===== src/rtl/logic_event_counter.sv =====
`default_nettype none
// +--------------------------------------------------------------------------+
// | logic_event_counter: rising-edge counter over WINDOW enabled cycles with  |
// | a one-entry valid/ready report slot and sticky drop flag.                 |
// | Revision: 1.0                                                              |
// +--------------------------------------------------------------------------+

module logic_event_counter #(
  parameter int CNT_W  = 8,
  parameter int WINDOW = 16
) (
  input  logic             clk,
  input  logic             rst_n,
  input  logic             in_bit,
  input  logic             enable,
  input  logic             clr,
  output logic [CNT_W-1:0] cnt_data,
  output logic             cnt_sat,
  output logic             cnt_valid,
  input  logic             cnt_ready,
  output logic             overflow
);

  localparam int                 c_win_w    = $clog2(WINDOW);
  localparam logic [c_win_w-1:0] c_win_last = c_win_w'(WINDOW - 1);
  localparam logic [CNT_W-1:0]   c_acc_max  = '1;

  logic               r_prev;
  logic [CNT_W-1:0]   r_acc;
  logic               r_sat;
  logic [c_win_w-1:0] r_win;

  logic               w_edge;
  logic [CNT_W-1:0]   w_acc_next;
  logic               w_sat_next;
  logic               w_win_last;
  logic               w_win_end;
  logic               w_xfer;
  logic               w_load;
  logic               w_drop;

  // prev_bit resets high so a level already high out of reset is not an edge
  always_ff @(posedge clk or negedge rst_n) begin
    if (!rst_n) begin
      r_prev <= 1'b1;
    end else begin
      r_prev <= in_bit;
    end
  end

  assign w_edge     = in_bit & ~r_prev;
  assign w_acc_next = (w_edge && (r_acc != c_acc_max)) ? r_acc + CNT_W'(1) : r_acc;
  assign w_sat_next = r_sat | (w_edge & (w_acc_next == c_acc_max));

  assign w_win_last = (r_win == c_win_last);
  assign w_win_end  = enable & ~clr & w_win_last;
  assign w_xfer     = cnt_valid & cnt_ready;
  assign w_load     = w_win_end & (~cnt_valid | cnt_ready);
  assign w_drop     = w_win_end & cnt_valid & ~cnt_ready;

  always_ff @(posedge clk or negedge rst_n) begin
    if (!rst_n) begin
      r_acc    <= '0;
      r_sat    <= 1'b0;
      r_win    <= '0;
      overflow <= 1'b0;
    end else if (clr) begin
      r_acc    <= '0;
      r_sat    <= 1'b0;
      r_win    <= '0;
      overflow <= 1'b0;
    end else if (enable) begin
      if (w_win_last) begin
        r_acc <= '0;
        r_sat <= 1'b0;
        r_win <= '0;
      end else begin
        r_acc <= w_acc_next;
        r_sat <= w_sat_next;
        r_win <= r_win + c_win_w'(1);
      end
      if (w_drop) begin
        overflow <= 1'b1;
      end
    end
  end

  // Refill takes priority over drain so a full slot can hand off and reload
  always_ff @(posedge clk or negedge rst_n) begin
    if (!rst_n) begin
      cnt_data  <= '0;
      cnt_sat   <= 1'b0;
      cnt_valid <= 1'b0;
    end else if (w_load) begin
      cnt_data  <= w_acc_next;
      cnt_sat   <= w_sat_next;
      cnt_valid <= 1'b1;
    end else if (w_xfer) begin
      cnt_valid <= 1'b0;
    end
  end

endmodule

`default_nettype wire


===== config.mk =====
export PLATFORM = asap7
export DESIGN_NAME = logic_event_counter
export DESIGN_NICKNAME = d
export VERILOG_FILES = /design/src/rtl/logic_event_counter.sv
export SDC_FILE = /design/constraint.sdc
export NUM_CORES = 1
export LEC_CHECK = 0
export BUFFER_PORTS_ARGS = -buffer_cell BUFx2_ASAP7_75t_R
export CORE_MARGIN = 2.5
export CORE_UTILIZATION = 40
export CORNER = TC
export DETAILED_ROUTE_END_ITERATION = 8
export PLACE_DENSITY = 0.62
export SLEW_MARGIN = 15
export SYNTH_ARGS = -nofsm -noshare
export SYNTH_HDL_FRONTEND = slang
export SYNTH_SLANG_ARGS = --single-unit

===== constraint.sdc =====
# times in ps, capacitances in fF
create_clock -name clk -period 350 [get_ports clk]
set_input_delay 35 -clock clk [delete_from_list [all_inputs] [get_ports clk]]
set_output_delay 35 -clock clk [all_outputs]
set_load 3 [all_outputs]

# ---- After elaboration in Yosys (flattened, before gate mapping)
# Index checks and enable logic that the tools add are counted.
dict set report word_totals {
  ff_bits 25
  inputBits 6
  out_inout_bits 11
}
dict set report op_classes {
  n_addsub 2
  eq_ne 3
  muxes 15
  bitwise_logic 14
  reduce_logical 5
}
# operator n
set op_table {}
lappend op_table {{$mux W8} 4}
lappend op_table {{$mux W4} 3}
lappend op_table {{$add A8 B1 Y8 const B} 1}
lappend op_table {{$and A1 B1 Y1} 8}
lappend op_table {{$eq A8 B8 Y1 const B} 1}
lappend op_table {{$mux W1} 8}
lappend op_table {{$ne A8 B8 Y1 const B} 1}
lappend op_table {{$reduce_bool A2 Y1} 3}
lappend op_table {{$add A4 B1 Y4 const B} 1}
lappend op_table {{$eq A4 B4 Y1 const B} 1}
lappend op_table {{$not A1 Y1} 4}
lappend op_table {{$or A1 B1 Y1} 2}
lappend op_table {{$reduce_and A2 Y1} 1}
lappend op_table {{$logic_and A1 B1 Y1} 1}

# ---- Depth between registers and ports, before layout
# Gate-level depths: netlist of the first run.
dict set report depth {
  word_depth 10
  mapped_depth 7
}

# ---- Worst setup path after synthesis of the first run
# Ideal clock, no wire load.
dict set report synth_path {
  kind {reg2reg}
  startpoint {register r_win[0]}
  endpoint {register cnt_data[7]}
  arrival_ps 246.5
  path_slack_ps 84.7
  path_stages_with_launch 7
  n_path_buf 2
  path_cell_list {DFFASRHQNx1 > OR3x1 > OR5x1 > BUFx3 > BUFx3 > NAND2x1 > OA21x2}
}
dict set report synth_via {
  elab_chain_len 3
}
# item line
set synth_lines {}
lappend synth_lines {{from (decl)} 31} ;# logic [c_win_w-1:0] r_win;
lappend synth_lines {{from (signal assigned)} 80} ;# r_win <= r_win + c_win_w'(1);
lappend synth_lines {{$eq A4 B4 Y1} 55} ;# assign w_win_last = (r_win == c_win_last);
lappend synth_lines {{$and A1 B1 Y1} 56} ;# assign w_win_end = enable & ~clr & w_win_last;
lappend synth_lines {{$and A1 B1 Y1} 58} ;# assign w_load = w_win_end & (~cnt_valid | cnt_ready);
lappend synth_lines {{to (signal assigned)} 95} ;# cnt_data <= w_acc_next;
lappend synth_lines {{to (decl)} 17} ;# output logic [CNT_W-1:0] cnt_data,
# Every way passes these cells.
# A chain may end at the register's enable or synchronous reset.

# ---- Worst setup path in the final report of the first run
dict set report layout_path {
  startpoint {register r_acc[1]}
  endpoint {register cnt_data[1]}
}
dict set report layout_via {
  elab_chain_len 3
  word_cells_on_any_way 4
}
# item line
set layout_lines {}
lappend layout_lines {{from (decl)} 29} ;# logic [CNT_W-1:0] r_acc;
lappend layout_lines {{from (signal assigned)} 78} ;# r_acc <= w_acc_next;
lappend layout_lines {{parallel branches: the longest is 2 deep, another holds $add A8 B1 Y8} -}
lappend layout_lines {{$mux W8 *} 52} ;# assign w_acc_next = (w_edge && (r_acc != c_acc_max)) ? r_acc + CNT_W'(1) : r_acc;
# Mark *: on every way between the ends.

==> results.yml, run 1 <==
timing:
  maxSlewViolCount: 0
  setup_tns_ps: 0
  fin_ws_ps: 75.2
  setup_viol: 0
  post-route-min-period_ps: 275
  final_hold_viol_count: 0
  maxSlewHeadroom_pct: 64.7
  min_period_over_period_pct: 78.5
  clock-skew-final_ps: 7.51
  worst_pin_slew_ps: 113
  rsz0062_at_grt: "no"
  max_freq_ghz: 3.64
floorplan:
  start_util_pct: 41.5
  die_h_um: 12.2
  pin_count: 17
  die_w_um: 12.2
  rows: 26
  die_area_um2: 150
  core-area_um2: 50.4
route:
  first_pass_iters: 4
  drt_iter0_drc: 30
  avgRoutedWirePerCell_um: 1.69
  drcViolationCount: 0
  ant_nets: 0
  num_vias: 1499
  drt-total-wl_um: 403
  vias_per_cell: 6.27
power_and_ir_drop:
  peakVddDrop_mv: 1.32
  static-leakage-power_nw: 16.9
  p_per_area_nw_per_um2: 4600
  finalPower_uw: 114
placed_design:
  place.gp.congestion: 0.526
  portBuffers: 16
  place_area_um2: 24.2
  hpwl_um: 309
  pre_cts_slack_ps: 85.6
worst_setup_path:
  path_cells: "OR5x2 > OA211x2 > XNOR2x2 > OA21x2"
  cp-end-kind: "flop"
  path_depth: 4
  cp_max_fo: 7
  worstSetupPathType: "flop to flop"
  cp.arrival_ps: 312
  setup.worst_path.start: "r_acc[1]$_DFFE_PN0P_"
  r2r_slack_ps: 75
  rr_endpoint: "cnt_data[1]$_DFFE_PN0P_"
  r2r_start: "r_acc[1]$_DFFE_PN0P_"
  crit_end: "cnt_data[1]$_DFFE_PN0P_"
  cp.required_ps: 387
  worst-path-buf-inv: 0
  slowest_stage: "DFFASRHQNx1"
  worstSetupStartpointType: "flop"
  r2r_cells: 4
  cp_top_family: "flip-flops"
  slowest_delay_ps: 92
grt:
  grt_pass1_wl_um: 675
  grt_overflow: 0
  gr-usage-all-layers_pct: 3.38
  grt_max_degree: 26
  grt_pass1_vias: 1351
logic_synthesis:
  synth_area_leaders: "DFFASRHQNx1, NAND2x1, OA21x2, INVx1, NOR3x1"
  synth_warnings: 1
  synthSimpleGateAreaFrac_pct: 25.7
  synthArstFlopShare_pct: 100
  synth_cell_type_count: 32
  ys.flop_type: "DFFASRHQNx1"
  yosysSeqAreaShare_pct: 45.3
  synthXorXnorAreaFrac_pct: 2.37
  synth_fa_ha_area_share_pct: 0
  synth_compound_area_share_pct: 19.2
  ys_ff_latch: 25
  synth_area_leader_cell: "DFFASRHQNx1"
  synth_top_area_share_pct: 45.3
  syn-cell-area_um2: 20.9
  synth_comb_area_leader: "simple AND/OR/NAND/NOR gates"
  synth_cells: 144
  syn_area_per_cell_um2: 0.145
final_layout:
  layout_common_cells: "DFFASRHQNx1, TIEHIx1, BUFx2"
  final_nets: 194
  diodes: 0
  seqCellArea_um2: 9.48
  fillers: 266
  postLayoutCellArea_um2: 24.8
  drive_gt1_share_pct: 28.9
  syn2layout_area_growth_pct: 18.5
  multi_input_area_um2: 9.89
clock_network:
  cts_tree: "done"
  cts_made_buffers: 3
  cts_resized: 0
  h-tree-depth: 1
  clockBufferDepth: 2
  clock_latency_ps: 54
  cts_root_buf: "BUFx2"
  path_clk_slew_ps: 50
  cts.sinks: 25
flow_run:
  drv_cap: 0
hold_path:
  worstHoldPathType: "input pin to asynchronous set/reset pin"
run_status:
  status: "finished clean"
## Yosys cell counts, types with 2 or more instances
library cell	number
AND3x1	7
OA21x2	11
OA211x2	4
OR5x1	3
OAI22x1	2
OR3x1	6
BUFx3	3
NOR2x1	2
NAND2x1	16
AND5x1	3
BUFx2	2
AO31x2	2
DFFASRHQNx1	25
INVx1	21
OR2x2	4
AO21x1	6
NOR3x1	5
OR5x2	2
AO32x1	3
OAI21x1	3
XNOR2x2	2
OR4x1	2
## where the power goes
group | switching [mW] | leakage [nW] | internal, mW
Sequential | 0.00222 | 3.99 | 0.0561
Clock | 0.0283 | 0.307 | 0.0104
Combinational | 0.0112 | 12.6 | 0.00584
## routing by layer
layer | global-route usage [%] | wire length (µm) | vias up
M1 | - | - | 564
M2 | 7.92 | 162 | 823
M3 | 6.15 | 184 | 96
M4 | 1.33 | 40 | 16
M5 | 1.09 | 15 | 0
M6 | 0 | 0 | 0
M7 | 0 | 0 | -
## state kept, by name, indices dropped and copies added, names as in the netlist
register / flops
cnt_data: 8
cnt_valid: 1
r_acc: 8
overflow: 1
r_sat: 1
cnt_sat: 1
r_prev: 1
r_win: 4
## logic make-up after synthesis
kind of cell,Yosys count
xor+xnor,3
simple gates,53
flops,25
compound gates,34
other cells,1
buf+inv,28
## through the flow
stage / std cells / utilization, % / hold slack [ps]
after detailed placement: 231 / 48.0 / 43.5
after CTS: 239 / 49.2 / 1.21
after global routing: 239 / 49.2 / 0.794
after floorplan: 168 / - / 8.33
final: 239 / 49.2 / 1.07
after global placement: 231 / 48.0 / 43.3
## how the worst min path moves through the flow
stage	start	endpoint	slack (ps)
after floorplan	rst_n	r_prev$_DFF_PN1_	8
after global placement	in_bit	r_prev$_DFF_PN1_	43
after detailed placement	in_bit	r_prev$_DFF_PN1_	44
after CTS	cnt_ready	cnt_valid$_DFFE_PN0P_	1
after global routing	cnt_ready	cnt_valid$_DFFE_PN0P_	0.8
final	rst_n	cnt_sat$_DFFE_PN0P_	1
## what timing repair did
action,4_1_cts,5_1_grt
hold buffers,4,0
setup endpoints to repair,0,0
endpoints found under the hold margin,26,0
setup buffers,0,0
## final cells by class
cell class	count	share of cell area (%)
well taps	52	6.11
clock inverters	1	0.353
flip-flops and latches	25	38.2
multi-input cells	90	39.9
tie cells	25	4.41
inverters	22	3.94
clock buffers	3	0.882
repair buffers	21	6.23
Note: power is estimated with default switching activity, not from simulation.
==> inputs of run 2 (changes only) <==
- PLACE_DENSITY: 0.62 -> 0.64
- clock period: 350 -> 240 ps (I/O delays scaled with it)
==> results.yml, run 2 (same netlist as run 1, synthesis figures left out) <==
run_status:
  status: "finished, violations left"
  violations: "setup timing"
clock_network:
  cts_tree: "done"
  cts_made_buffers: 3
  clockBufferDepth: 2
  cts_root_buf: "BUFx2"
  h-tree-depth: 1
  clock_latency_ps: 50
  path_clk_slew_ps: 42
  cts.sinks: 25
timing:
  whs_ps: 3.81
  maxSlewViolCount: 0
  setup_viol: 8
  final_hold_viol_count: 0
  worst_pin_slew_ps: 68.8
  rsz0062_at_grt: "yes"
  clock-skew-final_ps: 5.30
  post-route-min-period_ps: 245
  maxSlewHeadroom_pct: 78.5
  max_freq_ghz: 4.08
  min_period_over_period_pct: 102
  fin_ws_ps: -5.18
grt:
  gr-usage-all-layers_pct: 3.41
  grt_use_m4_pct: 0.958
  grt_overflow: 0
  grt-busiest-layer: "M2"
  m2_usage_pct: 7.61
  grt_pass1_wl_um: 672
  grt_max_degree: 16
  grt_pass1_vias: 1412
  use_m3_pct: 6.92
floorplan:
  start_util_pct: 41.5
  core-area_um2: 50.4
  die_area_um2: 150
  die_w_um: 12.2
  die_h_um: 12.2
  rows: 26
  pin_count: 17
final_layout:
  largestRegisters: "cnt_data: 8 flops, r_acc: 8 flops, r_win: 4 flops"
  fillers: 282
  diodes: 0
  postLayoutCellArea_um2: 27.4
  final_nets: 220
  drive_gt1_share_pct: 39.0
  layout_commonest_cell: "BUFx2"
  syn2layout_area_growth_pct: 30.8
  layout_common_cells: "BUFx2, DFFASRHQNx1, TIEHIx1"
flow_run:
  drv_cap: 0
route:
  first_pass_iters: 2
  vias_per_cell: 5.80
  drcViolationCount: 0
  num_vias: 1538
  avgRoutedWirePerCell_um: 1.57
  ant_nets: 0
  drt-total-wl_um: 416
  drt_iter0_drc: 35
placed_design:
  place.gp.congestion: 0.519
  hpwl_um: 330
  place_area_um2: 25.9
  portBuffers: 16
worst_setup_path:
  worstSetupPathType: "flop to flop"
  cp_max_fo: 7
  cp-end-kind: "flop"
  cp.required_ps: 279
  worstSetupStartpointType: "flop"
  cp.arrival_ps: 284
hold_path:
  worstHoldPathType: "input pin to flop"
power_and_ir_drop:
  peakVddDrop_mv: 1.88
  static-leakage-power_nw: 21.7
  p_per_area_nw_per_um2: 6700
## run 2: worst paths after layout
kind | startpoint | endpoint | slack, ps | cells after the start
setup / recovery | r_acc[4]$_DFFE_PN0P_ | r_acc[2]$_DFFE_PN0P_ | -5 | 4
hold / removal | in_bit | r_prev$_DFF_PN1_ | 4 | 3
setup reg to reg | r_acc[4]$_DFFE_PN0P_ | r_acc[2]$_DFFE_PN0P_ | -5 | 4
hold reg to reg | r_acc[5]$_DFFE_PN0P_ | r_acc[5]$_DFFE_PN0P_ | 65 | 1
max in group asynchronous | rst_n | r_prev$_DFF_PN1_ | 172 | 4
min in group asynchronous | rst_n | r_acc[6]$_DFFE_PN0P_ | 10 | 4
## run 2: report_power, final
| group | internal (mW) | switching [mW] |
|---|---|---|
| clock network | 0.0304 | 0.0375 |
| logic | 0.0127 | 0.0193 |
| registers | 0.0819 | 0.00161 |
| total | 0.125 | 0.0584 |
## run 2: metrics by stage
stage	setup slack, ps	instances	power, mW	TNS, ps	utilization [%]
2_1_floorplan	-14.0	168	0.106	-65.4	-
3_3_place_gp	1.73	249	0.115	0	51.4
3_5_place_dp	0.113	249	0.116	0	51.4
4_1_cts	-2.82	263	0.185	-8.01	53.7
5_1_grt	-7.80	265	0.190	-62.2	54.3
6_report	-5.18	265	0.183	-19.9	54.3
## run 2: area by class of cell
| type | count | area [µm²] | area share [%] |
|---|---|---|---|
| Multi-Input combinational cell | 90 | 10.0 | 36.6 |
| Sequential cell | 25 | 9.48 | 34.6 |
| Timing Repair Buffer | 47 | 3.86 | 14.1 |
| Tap cell | 52 | 1.52 | 5.53 |
| Tie cell | 25 | 1.09 | 3.99 |
| Inverter | 22 | 0.991 | 3.62 |
| Clock buffer | 4 | 0.423 | 1.54 |
## run 2: worst max-delay path, cell delays in order (launching register included)
cell and delay [ps]:
DFFASRHQNx1 71, OR5x2 71, OA211x2 44, OA33x2 40, INVx2 8
## run 2: repair_timing
| action | in CTS | in global routing |
|---|---|---|
| setup buffers | 1 | 2 |
| endpoints found under the setup margin | 6 | 15 |
| resized for setup | 2 | 1 |
| hold buffers | 9 | 0 |
| endpoints found under the hold margin | 18 | 0 |
| gates cloned | 0 | 0 |
| pin swaps | 2 | 3 |
## run 2: per-layer routing
metal  wire (µm)  vias up
M3           207       69
M1             -      615
M2           170      842
M4            26       12
M7             0        -
M6             0        0
M5            12        0
==> inputs of run 3 (changes only) <==
- CORE_MARGIN: 2.5 -> unset
==> results.yml, run 3 (same netlist as run 1, synthesis figures left out) <==
grt:
  grt_pass1_vias: 1463
  grt_overflow: 0
  grt_pass1_wl_um: 675
  grt_max_degree: 21
  gr-usage-all-layers_pct: 6.06
clock_network:
  clock_latency_ps: 52
  h-tree-depth: 1
  cts_root_buf: "BUFx2"
  clockBufferDepth: 2
  cts.sinks: 25
  cts_made_buffers: 3
  cts_tree: "done"
  path_clk_slew_ps: 42
placed_design:
  place_area_um2: 25.7
  hpwl_um: 304
  portBuffers: 16
  place.gp.congestion: 0.519
  placedCellCount: 247
  pre_cts_slack_ps: 1.34
flow_run:
  drv_cap: 0
hold_path:
  worstHoldPathType: "input pin to flop"
  holdPathStages: 3
timing:
  setup_viol: 9
  rsz0062_at_grt: "yes"
  maxSlewViolCount: 0
  setup_tns_ps: -28.3
  min_period_over_period_pct: 102
  final_hold_viol_count: 0
  max_freq_ghz: 4.07
  post-route-min-period_ps: 246
  fin_ws_ps: -5.93
  clock-skew-final_ps: 6.13
  worst_pin_slew_ps: 92.9
  maxSlewHeadroom_pct: 71.0
floorplan:
  pin_count: 17
  core-area_um2: 50.4
  start_util_pct: 41.5
  die_h_um: 9.23
  die_w_um: 9.23
  die_area_um2: 85.3
  rows: 26
worst_setup_path:
  cp_max_fo: 7
  cp-end-kind: "flop"
  r2r_cells: 4
  worstSetupPathType: "flop to flop"
  cp.required_ps: 279
  worstSetupStartpointType: "flop"
  r2r_slack_ps: -6
  cp.arrival_ps: 285
route:
  drt_iter0_drc: 23
  vias_per_cell: 6.13
  first_pass_iters: 2
  drcViolationCount: 0
  drt-total-wl_um: 415
  ant_nets: 0
  num_vias: 1636
  avgRoutedWirePerCell_um: 1.55
power_and_ir_drop:
  p_comb_share_pct: 17.4
  p_int_uw: 125
  switching_share_pct: 32.1
  peakVddDrop_mv: 1.99
  power_switching_uw: 59.1
  clkPwrFrac_pct: 37.3
  static-leakage-power_nw: 22.1
  p_per_area_nw_per_um2: 6680
  seq_power_share_pct: 45.3
run_status:
  status: "finished, violations left"
  violations: "setup timing"
final_layout:
  largestRegisters: "cnt_data: 8 flops, r_acc: 8 flops, r_win: 4 flops"
  layout_common_cells: "BUFx2, DFFASRHQNx1, TIEHIx1"
  drive_gt1_share_pct: 39.5
  diodes: 0
  final_nets: 222
  syn2layout_area_growth_pct: 31.6
  postLayoutCellArea_um2: 27.6
  finalNonFillerCells: 267
  layout_commonest_cell: "BUFx2"
[run 3: area by class of cell]
type	count	area (µm²)
fillers	279	22.9
flip-flops and latches	25	9.48
well taps	52	1.52
clock buffers	4	0.423
inverters	22	0.991
multi-input cells	90	10.0
repair buffers	49	4.02
tie cells	25	1.09
[run 3: timing repair]
action | 4_1_cts | 5_1_grt
setup endpoints to repair | 7 | 15
setup buffers | 2 | 4
hold endpoints to repair | 29 | 0
cloned | 0 | 0
hold buffers | 10 | 0
resized for setup | 1 | 2
pin swaps | 1 | 5
[run 3: path summary, 6_finish.rpt]
path	to	start
setup / recovery	r_acc[2]$_DFFE_PN0P_	r_acc[4]$_DFFE_PN0P_
hold / removal	r_prev$_DFF_PN1_	in_bit
hold reg to reg	cnt_data[6]$_DFFE_PN0P_	cnt_data[6]$_DFFE_PN0P_
max in group asynchronous	cnt_valid$_DFFE_PN0P_	rst_n
min in group asynchronous	cnt_data[5]$_DFFE_PN0P_	rst_n
setup reg to reg	r_acc[2]$_DFFE_PN0P_	r_acc[4]$_DFFE_PN0P_
[run 3: per-stage QoR]
step / power, mW / utilization (%) / hold WS (ps)
global route: 0.190 / 54.7 / 0.794
finish: 0.184 / 54.7 / 3.32
floorplan: 0.106 / - / -2.67
global placement: 0.115 / 51.0 / 32.0
CTS: 0.185 / 53.7 / 1.13
detailed placement: 0.115 / 51.0 / 32.3
[run 3: power by group through the flow]
stage / registers (mW) / clock network, mW / logic (mW)
2_1_floorplan: 0.0878 / 0 / 0.0178
3_3_place_gp: 0.0866 / 0 / 0.0282
3_5_place_dp: 0.0866 / 0 / 0.0286
4_1_cts: 0.0835 / 0.0707 / 0.0312
5_1_grt: 0.0836 / 0.0728 / 0.0337
6_report: 0.0835 / 0.0686 / 0.0320
[run 3: layer usage]
metal  vias up  share of wire (%)  GRT usage [%]  wire, µm
M1         618                  -              -         -
M2         917                 39           13.5       162
M3          88                 50           12.5       208
M4          13                7.7           1.43        32
M5           0                2.7           1.89        11
M6           0                  0              0         0
M7           -                  0              0         0
[run 3: worst max-delay path: stages, from the launching register on]
cell and delay (ps):
DFFASRHQNx1 70, OR5x2 71, OA211x2 44, OA33x2 40, INVx2 8
